<file path="src/rtl/shifter_pkg.sv">
// Shared definitions for the pipelined barrel shifter: opcode encoding and field widths.
package shifter_pkg;

  localparam int unsigned OP_W = 3;

  typedef enum logic [OP_W-1:0] {
    OP_LSR = 3'b000,
    OP_LSL = 3'b001,
    OP_ASR = 3'b010,
    OP_ROR = 3'b011,
    OP_ROL = 3'b100
  } shifter_op_e;

  // Stage payload {op, amt, data, carry} at the default 8-bit width; the
  // parametrised modules carry the same fields as individually sized ports.
  typedef struct packed {
    shifter_op_e op;
    logic [3:0]  amt;
    logic [7:0]  data;
    logic        carry;
  } stage_payload_t;

endpackage

</file>
<file path="src/rtl/shifter_stage.sv">
// One registered log stage: shifts/rotates by 2**K when amount bit K is set.
// The carry port exists only when SHIFTER_FLAGS_EN is defined.
module shifter_stage
  import shifter_pkg::*;
#(
  parameter int unsigned WIDTH = 8,
  parameter int unsigned K     = 0,
  parameter int unsigned AMT_W = $clog2(WIDTH) + 1
) (
  input  logic             clk,
  input  logic             rst_n,
  input  logic             advance,
  input  logic             in_valid,
  input  logic [OP_W-1:0]  in_op,
  input  logic [AMT_W-1:0] in_amt,
  input  logic [WIDTH-1:0] in_data,
`ifdef SHIFTER_FLAGS_EN
  input  logic             in_carry,
  output logic             out_carry,
  output logic [WIDTH-1:0] nxt_data,
`endif
  output logic             out_valid,
  output logic [OP_W-1:0]  out_op,
  output logic [AMT_W-1:0] out_amt,
  output logic [WIDTH-1:0] out_data
);

  localparam int unsigned S = 1 << K;

  logic             valid_d, valid_q;
  logic [OP_W-1:0]  op_d, op_q;
  logic [AMT_W-1:0] amt_d, amt_q;
  logic [WIDTH-1:0] data_d, data_q;
  logic [WIDTH-1:0] sh_data;
`ifdef SHIFTER_FLAGS_EN
  logic             carry_d, carry_q;
  logic             sh_carry;
`endif

  always_comb begin
    sh_data = in_data;
`ifdef SHIFTER_FLAGS_EN
    sh_carry = in_carry;
`endif
    if (in_amt[K]) begin
      case (in_op)
        OP_LSR: begin
          sh_data = in_data >> S;
`ifdef SHIFTER_FLAGS_EN
          sh_carry = in_data[S-1];
`endif
        end
        OP_LSL: begin
          sh_data = in_data << S;
`ifdef SHIFTER_FLAGS_EN
          sh_carry = in_data[WIDTH-S];
`endif
        end
        OP_ASR: begin
          sh_data = WIDTH'($signed(in_data) >>> S);
`ifdef SHIFTER_FLAGS_EN
          sh_carry = in_data[S-1];
`endif
        end
        OP_ROR: begin
          sh_data = (in_data >> S) | (in_data << (WIDTH - S));
`ifdef SHIFTER_FLAGS_EN
          sh_carry = sh_data[WIDTH-1];
`endif
        end
        OP_ROL: begin
          sh_data = (in_data << S) | (in_data >> (WIDTH - S));
`ifdef SHIFTER_FLAGS_EN
          sh_carry = sh_data[0];
`endif
        end
        default: ;
      endcase
    end
  end

  always_comb begin
    valid_d = valid_q;
    op_d    = op_q;
    amt_d   = amt_q;
    data_d  = data_q;
`ifdef SHIFTER_FLAGS_EN
    carry_d = carry_q;
`endif
    if (advance) begin
      valid_d = in_valid;
      op_d    = in_op;
      amt_d   = in_amt;
      data_d  = sh_data;
`ifdef SHIFTER_FLAGS_EN
      carry_d = sh_carry;
`endif
    end
  end

  always_ff @(posedge clk or negedge rst_n) begin
    if (!rst_n) begin
      valid_q <= 1'b0;
      op_q    <= '0;
      amt_q   <= '0;
      data_q  <= '0;
`ifdef SHIFTER_FLAGS_EN
      carry_q <= 1'b0;
`endif
    end else begin
      valid_q <= valid_d;
      op_q    <= op_d;
      amt_q   <= amt_d;
      data_q  <= data_d;
`ifdef SHIFTER_FLAGS_EN
      carry_q <= carry_d;
`endif
    end
  end

  assign out_valid = valid_q;
  assign out_op    = op_q;
  assign out_amt   = amt_q;
  assign out_data  = data_q;
`ifdef SHIFTER_FLAGS_EN
  assign out_carry = carry_q;
  assign nxt_data  = sh_data;
`endif

endmodule

</file>
<file path="src/rtl/barrel_shifter_pipe.sv">
// Pipelined barrel shifter/rotator, log2(WIDTH) registered stages, valid/ready flow control.
// Define SHIFTER_FLAGS_EN to add the out_zero/out_carry result flags.
module barrel_shifter_pipe
  import shifter_pkg::*;
#(
  parameter  int unsigned WIDTH   = 8,
  localparam int unsigned SHAMT_W = $clog2(WIDTH),
  localparam int unsigned AMT_W   = SHAMT_W + 1
) (
  input  logic             clk,
  input  logic             rst_n,
  input  logic             in_valid,
  output logic             in_ready,
  input  logic [OP_W-1:0]  in_op,
  input  logic [AMT_W-1:0] in_amt,
  input  logic [WIDTH-1:0] in_data,
  output logic             out_valid,
  input  logic             out_ready,
`ifdef SHIFTER_FLAGS_EN
  output logic             out_zero,
  output logic             out_carry,
`endif
  output logic [WIDTH-1:0] out_data
);

  logic                advance;
  logic [SHAMT_W-1:0]  amt_lo;
  logic                over;
  logic [WIDTH-1:0]    pre_data;
  logic [AMT_W-1:0]    pre_amt;

  logic                st_valid [SHAMT_W];
  logic [OP_W-1:0]     st_op    [SHAMT_W];
  logic [AMT_W-1:0]    st_amt   [SHAMT_W];
  logic [WIDTH-1:0]    st_data  [SHAMT_W];
`ifdef SHIFTER_FLAGS_EN
  logic                pre_carry;
  logic                st_carry [SHAMT_W];
  logic [WIDTH-1:0]    st_nxt   [SHAMT_W];
  logic                zero_d, zero_q;
`endif

  assign out_valid = st_valid[SHAMT_W-1];
  assign out_data  = st_data[SHAMT_W-1];
  assign advance   = !out_valid || out_ready;
  assign in_ready  = advance;

  assign amt_lo = in_amt[SHAMT_W-1:0];
  assign over   = in_amt[AMT_W-1];

  // Overshift and reserved opcodes are resolved here so the log stages only
  // ever see an in-range amount; the amount MSB is cleared for every op.
  always_comb begin
    pre_data = in_data;
    pre_amt  = {1'b0, amt_lo};
`ifdef SHIFTER_FLAGS_EN
    pre_carry = 1'b0;
`endif
    case (in_op)
      OP_LSR, OP_LSL: begin
        if (over) begin
          pre_data = '0;
          pre_amt  = '0;
`ifdef SHIFTER_FLAGS_EN
          if (amt_lo == '0)
            pre_carry = (in_op == OP_LSR) ? in_data[WIDTH-1] : in_data[0];
`endif
        end
      end
      OP_ASR: begin
        if (over) begin
          pre_data = {WIDTH{in_data[WIDTH-1]}};
          pre_amt  = '0;
`ifdef SHIFTER_FLAGS_EN
          pre_carry = in_data[WIDTH-1];
`endif
        end
      end
      OP_ROR, OP_ROL: ;
      default: begin
        pre_data = '0;
        pre_amt  = '0;
      end
    endcase
  end

  for (genvar k = 0; k < SHAMT_W; k++) begin : g_stage
    logic             v_in;
    logic [OP_W-1:0]  op_in;
    logic [AMT_W-1:0] amt_in;
    logic [WIDTH-1:0] data_in;
`ifdef SHIFTER_FLAGS_EN
    logic             carry_in;
`endif

    if (k == 0) begin : g_first
      assign v_in    = in_valid;
      assign op_in   = in_op;
      assign amt_in  = pre_amt;
      assign data_in = pre_data;
`ifdef SHIFTER_FLAGS_EN
      assign carry_in = pre_carry;
`endif
    end else begin : g_rest
      assign v_in    = st_valid[k-1];
      assign op_in   = st_op[k-1];
      assign amt_in  = st_amt[k-1];
      assign data_in = st_data[k-1];
`ifdef SHIFTER_FLAGS_EN
      assign carry_in = st_carry[k-1];
`endif
    end

    shifter_stage #(
      .WIDTH (WIDTH),
      .K     (k),
      .AMT_W (AMT_W)
    ) u_stage (
      .clk       (clk),
      .rst_n     (rst_n),
      .advance   (advance),
      .in_valid  (v_in),
      .in_op     (op_in),
      .in_amt    (amt_in),
      .in_data   (data_in),
`ifdef SHIFTER_FLAGS_EN
      .in_carry  (carry_in),
      .out_carry (st_carry[k]),
      .nxt_data  (st_nxt[k]),
`endif
      .out_valid (st_valid[k]),
      .out_op    (st_op[k]),
      .out_amt   (st_amt[k]),
      .out_data  (st_data[k])
    );
  end

`ifdef SHIFTER_FLAGS_EN
  always_comb begin
    zero_d = zero_q;
    if (advance) zero_d = (st_nxt[SHAMT_W-1] == '0);
  end

  always_ff @(posedge clk or negedge rst_n) begin
    if (!rst_n) zero_q <= 1'b0;
    else        zero_q <= zero_d;
  end

  assign out_zero  = zero_q;
  assign out_carry = st_carry[SHAMT_W-1];
`endif

endmodule

</file>
<file path="config.mk">
export PLATFORM = ihp-sg13g2
export DESIGN_NAME = barrel_shifter_pipe
export DESIGN_NICKNAME = d
export VERILOG_FILES = /design/src/rtl/shifter_pkg.sv /design/src/rtl/shifter_stage.sv /design/src/rtl/barrel_shifter_pipe.sv
export SDC_FILE = /design/constraint.sdc
export NUM_CORES = 1
export LEC_CHECK = 0
export BUFFER_PORTS_ARGS = -buffer_cell sg13g2_buf_1
export CAP_MARGIN = 25
export CORE_UTILIZATION = 50
export DETAILED_ROUTE_END_ITERATION = 8
export HOLD_SLACK_MARGIN = 0.1
export PLACE_DENSITY = 0.71
export SLEW_MARGIN = 30
export SYNTH_ARGS = -nofsm -noshare
export SYNTH_HDL_FRONTEND = slang
export SYNTH_HIERARCHICAL = 1
export SYNTH_SLANG_ARGS = --single-unit
export TNS_END_PERCENT = 100
</file>
<file path="constraint.sdc">
create_clock -name clk -period 1.2 [get_ports clk]
set_input_delay 0.36 -clock clk [delete_from_list [all_inputs] [get_ports clk]]
set_output_delay 0.36 -clock clk [all_outputs]
set_load 0.05 [all_outputs]
</file>
Word-level counts from Yosys, hierarchy flattened
Index checks and enable logic that the tools add are counted.
Widths: inputs -> output; s select.
{"block": "op_classes", "n_div": 0, "mux": 11, "bitwise": 5, "reduce_logical": 9, "n_mul": 0, "eq_ne": 12, "n_shift": 0, "n_addsub": 0, "n_lt_le_gt_ge": 0}
{"cell": "$pmux 8 s5", "count": 2}
{"cell": "$mux 8", "count": 4}
{"cell": "$pmux 8 s4", "count": 1}
{"cell": "$pmux 8 s3", "count": 1}
{"cell": "$eq 3x2->1 const B", "count": 6}
{"cell": "$eq 3x1->1 const B", "count": 3}
{"cell": "$eq 3x3->1 const B", "count": 3}
{"cell": "$logic_not 3->1", "count": 3}
{"cell": "$or 4x8->8", "count": 1}
{"cell": "$or 6x8->8", "count": 1}
{"cell": "$or 7x8->8", "count": 1}
{"cell": "$or 8x1->8", "count": 1}
{"cell": "$or 8x2->8", "count": 1}
{"cell": "$mux 7", "count": 1}
{"cell": "$pmux 3 s2", "count": 1}
{"cell": "$reduce_or 2->1", "count": 3}
{"cell": "$mux 3", "count": 1}
{"cell": "$reduce_or 3->1", "count": 1}
{"cell": "$logic_not 1->1", "count": 1}
{"cell": "$logic_or 1x1->1", "count": 1}
{"block": "word_totals", "in_bits": 19, "n_memories": 0, "ram_bits": 0, "latchBits": 0, "regBits": 39, "out_inout_bits": 10, "mem_bits_ro": 0}

Logic depth before layout (Yosys ltp)
Gate-level depths: netlist of the first run.
{"block": "depth", "word_depth": 6, "depth_mapped": 9}

Modules after synthesis
The synthesis of the first run kept the hierarchy.
{"mod": "shifter_stage at g_stage[1].u_stage", "area_per_inst_um2": 1509.1, "seq_area_each_um2": 783.8, "instances": 1, "cells_per_inst": 74}
{"mod": "shifter_stage at g_stage[2].u_stage", "area_per_inst_um2": 1438.5, "seq_area_each_um2": 783.8, "instances": 1, "cells_per_inst": 75}
{"mod": "shifter_stage at g_stage[0].u_stage", "area_per_inst_um2": 1434.7, "seq_area_each_um2": 783.8, "instances": 1, "cells_per_inst": 70}
{"mod": "barrel_shifter_pipe", "area_per_inst_um2": 361.1, "seq_area_each_um2": 0.0, "instances": 1, "cells_per_inst": 39}

Least setup slack after synthesis of the first run
Ideal clock, no wire load.
{"block": "synth_path", "path_kind": "register to register", "start": "register g_stage[2].u_stage.valid_q", "end": "register g_stage[0].u_stage.data_q[1]", "t_arrival_ns": 1.212, "path_buffers": 1, "required_ns": 1.077, "path_stages_with_launch": 7, "period_less_slack_ns": 1.336, "setup_slack_ns": -0.136, "path_cell_list": "dfrbpq_1 > nand2b_1 > buf_8 > inv_2 > a21oi_2 > a22oi_1 > o21ai_1"}
{"block": "synth_via", "elab_chain_cells": 2}
{"element": "start: declaration", "line_no": "shifter_stage.sv:30", "source": "logic valid_d, valid_q;"}
{"element": "start signal: assignment", "line_no": "shifter_stage.sv:111", "source": "valid_q <= valid_d;"}
{"element": "$logic_not 1->1", "line_no": "barrel_shifter_pipe.sv:45", "source": "assign advance = !out_valid || out_ready;"}
{"element": "$logic_or 1x1->1", "line_no": "barrel_shifter_pipe.sv:45"}
{"element": "named net in_ready", "line_no": "barrel_shifter_pipe.sv:13", "source": "output logic in_ready,"}
{"element": "end signal: assignment", "line_no": "shifter_stage.sv:114", "source": "data_q <= data_d;"}
{"element": "end: declaration", "line_no": "shifter_stage.sv:33", "source": "logic [WIDTH-1:0] data_d, data_q;"}
The timed path passes the listed nets, and every way through them passes these cells.
A chain may end at the register's enable or synchronous reset.

Worst setup path after layout of the first run
{"block": "layout_path", "start": "input port in_op[2]", "end": "register g_stage[0].u_stage.data_q[5]"}
{"block": "layout_via", "elab_chain_cells": 6, "elab_cells_between_ends": 14, "classes_between": "eq/ne (4); mux (4); bitwise (2); reduce/logical (4)"}
{"element": "start: declaration", "line_no": "barrel_shifter_pipe.sv:14", "source": "input logic [OP_W-1:0] in_op,"}
{"element": "$eq 3x2->1 (tied with other cells)", "line_no": "barrel_shifter_pipe.sv:59", "source": "case (in_op)"}
{"element": "$reduce_or 2->1", "line_no": "barrel_shifter_pipe.sv:59"}
{"element": "$pmux 8 s3 *", "line_no": "barrel_shifter_pipe.sv:59"}
{"element": "named net g_stage[0].data_in[6]", "line_no": "barrel_shifter_pipe.sv:91", "source": "logic [WIDTH-1:0] data_in;"}
{"element": "$or 7x8->8", "line_no": "shifter_stage.sv:66", "source": "sh_data = (in_data >> S) | (in_data << (WIDTH - S));"}
{"element": "$pmux 8 s5 *", "line_no": "shifter_stage.sv:46", "source": "case (in_op)"}
{"element": "$mux 8 *", "line_no": "shifter_stage.sv:45", "source": "if (in_amt[K]) begin"}
Mark *: on every way through the listed nets, which the timed path passes. The rest lies on a longest branch.

==> results of run 1 <==
## area by class of cell
type | count | area, sq um
Clock buffer | 12 | 152
Clock inverter | 4 | 21.8
Fill cell | 420 | 3140
Inverter | 11 | 87.1
Multi-Input combinational cell | 174 | 1890
Sequential cell | 36 | 1770
Timing Repair Buffer | 72 | 622
## power by group through the flow
stage / combinational, mW / clock, mW / sequential [mW]
after CTS: 1.32 / 0.617 / 2.43
after detailed placement: 1.32 / 0 / 2.44
after global routing: 1.45 / 0.672 / 2.46
after global placement: 1.30 / 0 / 2.43
final: 1.32 / 0.598 / 2.42
after floorplan: 0.876 / 0 / 2.59
## stage by stage
stage | setup TNS (ns) | area, sq um
6_report | 0 | 4540
2_1_floorplan | -0.718 | 3980
3_5_place_dp | -0.972 | 4340
3_3_place_gp | -0.663 | 4340
4_1_cts | 0 | 4520
5_1_grt | -0.0863 | 4540
## per-layer routing
metal   GRT usage (%)  wire, microns
Metal3           8.87           2780
Metal4              0            178
Metal2           17.5           3850
Metal5              0              0
## repair_timing
action,CTS,global route
hold endpoints to repair,0,0
setup buffers,0,2
hold buffers,0,0
resized for setup,0,3
endpoints found under the setup margin,0,1
## placed cells by master, fill, tap and decap left out, types with 2 or more instances in the layout
cell type  count
buf_1         61
buf_8          4
mux2_1        11
inv_8          2
nor2_1         5
a21oi_2        4
buf_4         12
nor2b_1        8
a22oi_1       34
nand2b_1      10
nand2_1       13
and3_1         2
inv_1         12
a21oi_1       20
dfrbpq_1      35
nand2_2        2
xnor2_1        2
o21ai_1       35
mux2_2         5
a221oi_1       3
buf_2          7
nand3b_1       8
nor2b_2        5
nor2_2         5
## how the worst max path moves through the flow
stage / startpoint / endpoint
floorplan: out_ready / g_stage[0].u_stage/out_data[0]$_DFFE_PN0P_
global placement: in_op[2] / g_stage[0].u_stage/out_data[1]$_DFFE_PN0P_
detailed placement: in_op[1] / g_stage[0].u_stage/out_data[1]$_DFFE_PN0P_
CTS: in_op[1] / g_stage[0].u_stage/out_data[4]$_DFFE_PN0P_
global route: in_op[2] / g_stage[0].u_stage/out_data[5]$_DFFE_PN0P_
finish: in_op[2] / g_stage[0].u_stage/out_data[5]$_DFFE_PN0P_
## state kept, by name, summed over array words and instances (netlist names)
name,cells
g_stage.u_stage/out_valid,3
g_stage.u_stage/out_op,6
g_stage.u_stage/out_data,24
g_stage.u_stage/out_amt,3
## worst register-to-register path, stage delays in order (launching register included)
cell and delay [ns]:
dfrbpq_2 0.19, nand2b_1 0.09, buf_4 0.16, nand2_1 0.21, o21ai_1 0.15
==> flow_summary.json, run 1 <==
{
  "synth_nets": 250,
  "drt-pass1-iter-count": 4,
  "syn_to_final_growth_pct": 15.3,
  "layout_min_cycle_time_ns": 1.14,
  "p_sw_mw": 1.28,
  "clockRootBuffer": "buf_4",
  "antenna_found_initial": 0,
  "cp_top_family": "compound AO/OA/AOI/OAI gates",
  "rows": 23,
  "synth_warnings": 6,
  "clk_latency_ns": 0.23,
  "dieArea_sq_mm": 0.0153,
  "holdPathStages": 2,
  "grt_pass1_vias": 1897,
  "dp_slack_ns": -0.145,
  "power.density_mw_per_mm2": 956,
  "fin_skew_ns": 0.00886,
  "timing.rr.end": "g_stage[1].u_stage/out_data[0]$_DFFE_PN0P_",
  "coreArea_sq_mm": 0.00768,
  "fin_ws_ns": 0.0581,
  "status": "complete, no violations",
  "numPortBuffers": 28,
  "worstSetupPathType": "in2reg",
  "pwr-share-comb_pct": 30.5,
  "max_stage_delay_ns": 0.22,
  "nets": 323,
  "arrival_ns": 1.23,
  "worstPathMaxFanout": 5,
  "r2r_slack_ns": 0.26,
  "postLayoutCoreUtil_pct": 59.1,
  "fmax_mhz": 876,
  "avgSynthCellArea_sq_um": 17.0,
  "hold_end": "g_stage[2].u_stage/out_data[3]$_DFFE_PN0P_",
  "num_tap_cells": 0,
  "cp_num_cells": 9,
  "worstPathRequired_ns": 1.29,
  "gp_congestion": 0.490,
  "grt_max_degree": 9,
  "cts_tree": "done",
  "initial_utilization_pct": 51.3,
  "maxSlewViolCount": 0,
  "global_route.usage.total_pct": 6.30,
  "power_frac_clock_pct": 13.8,
  "drc": 0,
  "min_from": "g_stage[2].u_stage/out_data[3]$_DFFE_PN0P_",
  "worstPathCellList": "buf_1 -> inv_1 -> and4_2 -> a21oi_1 -> o21ai_1 -> buf_1 -> buf_1 -> a22oi_1 -> o21ai_1",
  "drt_wl_total_mm": 6.81,
  "placed_cells": 291,
  "p_leak_nw": 220,
  "fp.dieH_microns": 124,
  "worstReg2RegStart": "g_stage[2].u_stage/out_valid$_DFFE_PN0P_",
  "rr_worst_depth": 4,
  "cts.sinks": 36,
  "fin_crit_sh_pct": 95.2,
  "max-cap-violations": 0,
  "hp-class": "reg2reg",
  "p_int_mw": 3.06,
  "drv_fanout": 0,
  "cp-end-kind": "flop",
  "via_per_inst": 6.27,
  "die-width_microns": 124,
  "syn-cell-area_sq_mm": 0.00394,
  "worst_slew_pin_slew_ns": 0.224,
  "final_cells": 309,
  "clkTransAtPathRegs_ns": 0.04,
  "postRouteAntennaNets": 0,
  "crit_path_top_delay_cell": "and4_2",
  "vias": 1936,
  "grt_pass1_wl_mm": 11.2,
  "drive_gt1_share_pct": 16.2,
  "cts_buffers": 9,
  "syn_inst": 231,
  "ir_drop_mv": 5.51,
  "overflow": 0,
  "finalSetupViolations": 0,
  "drt_iter0_drc": 111,
  "pin_count": 29,
  "p_seq_share_pct": 55.7,
  "report.power.total_mw": 4.34,
  "crit_path_frequent_cell": "buf_1",
  "wire_per_inst_microns": 22.0,
  "antenna_cells": 0,
  "swShare_pct": 29.6,
  "hpwl_mm": 5.33,
  "htreeDepth": 3,
  "start_kind": "input port",
  "hold_violations": 0,
  "cts.path.max_buffers": 2,
  "cp_num_buf_inv": 4,
  "hold_ws_ns": 0.299,
  "slew-limit-headroom_pct": 91.1
}
Note: power is estimated with default switching activity, not from simulation.
==> run 2: changes to the inputs <==
Settings changed: ABC_AREA set to 1, PLACE_DENSITY 0.71 to 0.68.
Clock period 1.2 ns to 1.3 ns, I/O delays scaled along.
==> flow_summary.json, run 2 <==
{
  "drt-pass1-iter-count": 4,
  "drt_wl_total_mm": 6.62,
  "clkTransAtPathRegs_ns": 0.04,
  "die-width_microns": 124,
  "max_stage_delay_ns": 0.21,
  "drt_iter0_drc": 108,
  "avgSynthCellArea_sq_um": 13.9,
  "cts_tree": "done",
  "fmax_mhz": 863,
  "worstPathCellList": "buf_1 -> nand2b_1 -> buf_1",
  "coreArea_sq_mm": 0.00768,
  "final_common_cell": "nand2_1",
  "largest_reg_flops": 24,
  "crit_path_top_delay_cell": "buf_1",
  "grt_pass1_wl_mm": 11.4,
  "numPortBuffers": 28,
  "placed_area_sq_mm": 0.00430,
  "cp-end-kind": "output pin",
  "syn_inst": 284,
  "htreeDepth": 3,
  "worstPathRequired_ns": 0.91,
  "worstReg2RegStart": "g_stage[0].u_stage/out_op[0]$_DFFE_PN0P_",
  "min_from": "g_stage[2].u_stage/out_data[6]$_DFFE_PN0P_",
  "cts_setup_buffers": 0,
  "rsz0062_at_grt": "false",
  "status": "complete, no violations",
  "global_route.usage.total_pct": 6.38,
  "pin_count": 29,
  "cts.path.max_buffers": 2,
  "syn-cell-area_sq_mm": 0.00396,
  "cts-hold-fix-buffers": 0,
  "antenna_cells": 0,
  "cts.sinks": 36,
  "finalSetupViolations": 0,
  "drive_gt1_share_pct": 13.0,
  "rows": 23,
  "syn_to_final_growth_pct": 12.5,
  "num_tap_cells": 0,
  "hpwl_mm": 5.29,
  "report.power.total_mw": 4.16,
  "clockRootBuffer": "buf_4",
  "antenna_found_initial": 0,
  "cts-resized-gates": 0,
  "final_cell_area_sq_mm": 0.00445,
  "synth_warnings": 6,
  "fp.dieH_microns": 124,
  "ir_drop_mv": 9.77,
  "slew-limit-headroom_pct": 86.4,
  "dieArea_sq_mm": 0.0154,
  "max-cap-violations": 0,
  "worstPathMaxFanout": 4,
  "postRouteAntennaNets": 0,
  "fillerInstances": 442,
  "setup_tns_ns": 0,
  "nets": 362,
  "cts_buffers": 9,
  "drc": 0,
  "arrival_ns": 0.77,
  "dp_slack_ns": -0.0442,
  "critPathLaunch": "out_ready",
  "worst_slew_pin_slew_ns": 0.341,
  "layout_common_cells": "77 x nand2_1, 51 x buf_1, 42 x a21oi_1, 36 x dfrbpq_1, 31 x nor2_1",
  "clk_latency_ns": 0.22,
  "crit_path_frequent_cell": "buf_1",
  "drv_fanout": 0,
  "fin_skew_ns": 0.00452,
  "wire_per_inst_microns": 19.2,
  "power.density_mw_per_mm2": 933,
  "grt_max_degree": 9,
  "synth_nets": 303,
  "start_kind": "input port",
  "layout_min_cycle_time_ns": 1.16,
  "maxSlewViolCount": 0,
  "hold_violations": 0,
  "p_leak_nw": 220,
  "fin_crit_sh_pct": 89.1,
  "placed_cells": 332,
  "final_cells": 345,
  "vias": 2022,
  "hp-class": "reg2reg",
  "via_per_inst": 5.86,
  "overflow": 0,
  "grt_pass1_vias": 2004,
  "fin_ws_ns": 0.142,
  "initial_utilization_pct": 51.6,
  "worstSetupPathType": "in2out",
  "gp_congestion": 0.473
}
## run 2: changes by cell type in the layout (fill, tap and decap cells not counted), sizes merged, moves of 16 or more
| cell | change |
|---|---|
| nand3 | +21 |
| nand2 | +67 |
| a22oi | -33 |
| nor2 | +24 |
| a21oi | +30 |
| o21ai | -29 |
| buf | -16 |
## run 2: stage by stage
step / hold slack (ns) / util, %
global placement: 0.286 / 56.0
floorplan: 0.285 / -
CTS: 0.301 / 58.0
global route: 0.316 / 58.0
finish: 0.295 / 58.0
detailed placement: 0.287 / 56.0
## run 2: path summary, 6_finish.rpt
check	end	slack [ns]	cells past startpoint
hold reg to reg	g_stage[2].u_stage/out_data[6]$_DFFE_PN0P_	0.29	2
setup reg to reg	g_stage[1].u_stage/out_data[1]$_DFFE_PN0P_	0.26	4
max in group asynchronous	g_stage[0].u_stage/out_data[5]$_DFFE_PN0P_	0.52	3
min in group asynchronous	g_stage[2].u_stage/out_data[1]$_DFFE_PN0P_	0.49	1
hold / removal	g_stage[2].u_stage/out_data[6]$_DFFE_PN0P_	0.29	2
setup / recovery	in_ready	0.14	3
## run 2: cell type report
cell class	instances	area (sq um)	share of cell area (%)
Inverter	18	123	2.77
Clock buffer	9	131	2.93
Multi-Input combinational cell	219	1940	43.6
Clock inverter	4	21.8	0.489
Timing Repair Buffer	59	472	10.6
Sequential cell	36	1760	39.6
## run 2: metal layers
layer | track usage [%] | wire [microns]
Metal5 | 0 | 0
Metal3 | 8.99 | 2670
Metal4 | 0 | 156
Metal2 | 17.7 | 3790
## run 2: worst max-delay path: cells and delay by family
kind / cells / cell delay (ns)
buffers and inverters: 2 / 0.26
and+or+nand+nor: 1 / 0.12
## run 2: report_power, final
part	internal [mW]	switching [mW]
clock network	0.263	0.256
logic	0.457	0.822
registers	2.12	0.237
total	2.84	1.32
==> run 3: changes to the inputs <==
Settings changed: ABC_AREA 1 to unset.
==> flow_summary.json, run 3 (synthesized netlist as in run 1, its figures left out) <==
{
  "status": "complete, no violations",
  "cts_tree": "done",
  "fin_ws_ns": 0.112,
  "coreArea_sq_mm": 0.00768,
  "start_kind": "input port",
  "numPortBuffers": 28,
  "dieArea_sq_mm": 0.0153,
  "antenna_found_initial": 0,
  "overflow": 0,
  "multiInputGateArea_sq_mm": 0.00188,
  "finalSetupViolations": 0,
  "power.density_mw_per_mm2": 887,
  "arrival_ns": 1.29,
  "drc": 0,
  "hpwl_mm": 5.48,
  "clk_latency_ns": 0.22,
  "fin_crit_sh_pct": 91.4,
  "syn_to_final_growth_pct": 11.9,
  "drive_gt1_share_pct": 13.9,
  "fmax_mhz": 842,
  "slew-limit-headroom_pct": 91.2,
  "grt_pass1_vias": 1906,
  "grt_pass1_wl_mm": 11.3,
  "fp.dieH_microns": 124,
  "postLayoutCoreUtil_pct": 57.4,
  "r2r_slack_ns": 0.34,
  "final_common_cell": "buf_1",
  "drt-pass1-iter-count": 4,
  "max_stage_delay_ns": 0.15,
  "cp-end-kind": "flop",
  "ir_drop_mv": 9.98,
  "layout_min_cycle_time_ns": 1.19,
  "placed_area_sq_mm": 0.00425,
  "grt_max_degree": 9,
  "layout.area.seq_sq_mm": 0.00176,
  "hold_violations": 0,
  "cts-hold-fix-buffers": 0,
  "wire_per_inst_microns": 22.6,
  "maxSlewViolCount": 0,
  "die-width_microns": 124,
  "layout_common_cells": "58 x buf_1, 36 x dfrbpq_1, 35 x o21ai_1, 34 x a22oi_1, 21 x a21oi_1",
  "rsz0062_at_grt": "false",
  "worstPathCellList": "buf_1 -> nand2_1 -> a21oi_2 -> nor2_2 -> nor2b_1 -> a21oi_2 -> a22oi_1 -> o21ai_1",
  "crit_path_top_delay_cell": "a21oi_2",
  "num_tap_cells": 0,
  "max-cap-violations": 0,
  "hold_end": "g_stage[2].u_stage/out_data[3]$_DFFE_PN0P_",
  "cts.sinks": 36,
  "hold_ws_ns": 0.296,
  "worstSetupPathType": "in2reg",
  "drt_wl_total_mm": 6.86,
  "fin_skew_ns": 0.00464,
  "top_layer_used": "Metal5",
  "drv_fanout": 0,
  "clkTransAtPathRegs_ns": 0.04,
  "dp_slack_ns": -0.108,
  "timing.rr.end": "g_stage[1].u_stage/out_data[2]$_DFFE_PN0P_",
  "cts_setup_buffers": 0,
  "postRouteAntennaNets": 0,
  "vias": 2013,
  "rr_worst_depth": 5,
  "htreeDepth": 3,
  "global_route.usage.total_pct": 6.35,
  "min_from": "g_stage[2].u_stage/out_data[3]$_DFFE_PN0P_",
  "worst_slew_pin_slew_ns": 0.222,
  "antenna_cells": 0,
  "gp_congestion": 0.490,
  "pin_count": 29,
  "wl_metal4_microns": 451,
  "largest_reg_flops": 24,
  "holdPathStages": 2,
  "worstReg2RegStart": "g_stage[0].u_stage/out_op[0]$_DFFE_PN0P_",
  "fillerInstances": 424,
  "p_leak_nw": 228,
  "worstPathMaxFanout": 8,
  "worstPathRequired_ns": 1.40,
  "wl_metal2_mm": 3.62,
  "drt_iter0_drc": 105,
  "cts-resized-gates": 0,
  "hp-class": "reg2reg",
  "rows": 23,
  "clockRootBuffer": "buf_4",
  "final_cell_area_sq_mm": 0.00441,
  "wl_metal3_mm": 2.77,
  "cts_buffers": 9,
  "setup_tns_ns": 0,
  "initial_utilization_pct": 51.3,
  "nets": 320,
  "via_per_inst": 6.64,
  "crit_path_frequent_cell": "a21oi_2",
  "cts.path.max_buffers": 2
}
[run 3: changes by cell type in the layout (fill, tap and decap cells not counted), sizes merged, moves of 8 or more]
cell    previous run  this run
buf               68        78
o21ai              6        35
a22oi              1        34
a21oi             54        24
nand3b             0         8
mux2               7        16
nor2              34        10
nand2             82        15
nand3             21         0
[run 3: final cells by class]
cell class | instances | share of cell area (%)
clock buffer | 9 | 2.97
clock inverter | 4 | 0.494
inverter | 11 | 1.61
multi-input combinational | 174 | 42.6
sequential | 36 | 40.0
timing repair buffer | 69 | 12.3
[run 3: layer usage]
metal / vias to the layer above / GRT usage, %
Metal5: - / 0
Metal2: 892 / 17.7
Metal3: 88 / 8.69
Metal1: 1030 / -
Metal4: 3 / 0.277
[run 3: through the flow]
stage | std cells | power, mW
after detailed placement | 290 | 3.42
final | 303 | 3.91
after global routing | 303 | 4.12
after floorplan | 231 | 3.17
after CTS | 303 | 3.93
after global placement | 290 | 3.40
[run 3: worst max path at each step]
stage               depth (start not counted)  slack [ns]                                          to      start
CTS                                         8        0.13  g_stage[0].u_stage/out_data[6]$_DFFE_PN0P_   in_op[1]
detailed placement                          8       -0.11  g_stage[0].u_stage/out_data[6]$_DFFE_PN0P_   in_op[1]
floorplan                                   6      -0.003  g_stage[0].u_stage/out_data[2]$_DFFE_PN0P_  out_ready
finish                                      8        0.11  g_stage[0].u_stage/out_data[6]$_DFFE_PN0P_   in_op[1]
global placement                            9       -0.03  g_stage[0].u_stage/out_data[7]$_DFFE_PN0P_   in_op[1]
global route                                8        0.02  g_stage[0].u_stage/out_data[6]$_DFFE_PN0P_   in_op[1]
[run 3: critical path, delay by kind of cell]
kind,cells,cell delay [ns]
AO/OA/AOI/OAI,4,0.48
buffers and inverters,1,0.11
AND/OR/NAND/NOR,3,0.30
[run 3: report_power, final]
group / switching [mW] / internal, mW
sequential: 0.217 / 2.01
combinational: 0.696 / 0.481
clock: 0.243 / 0.262
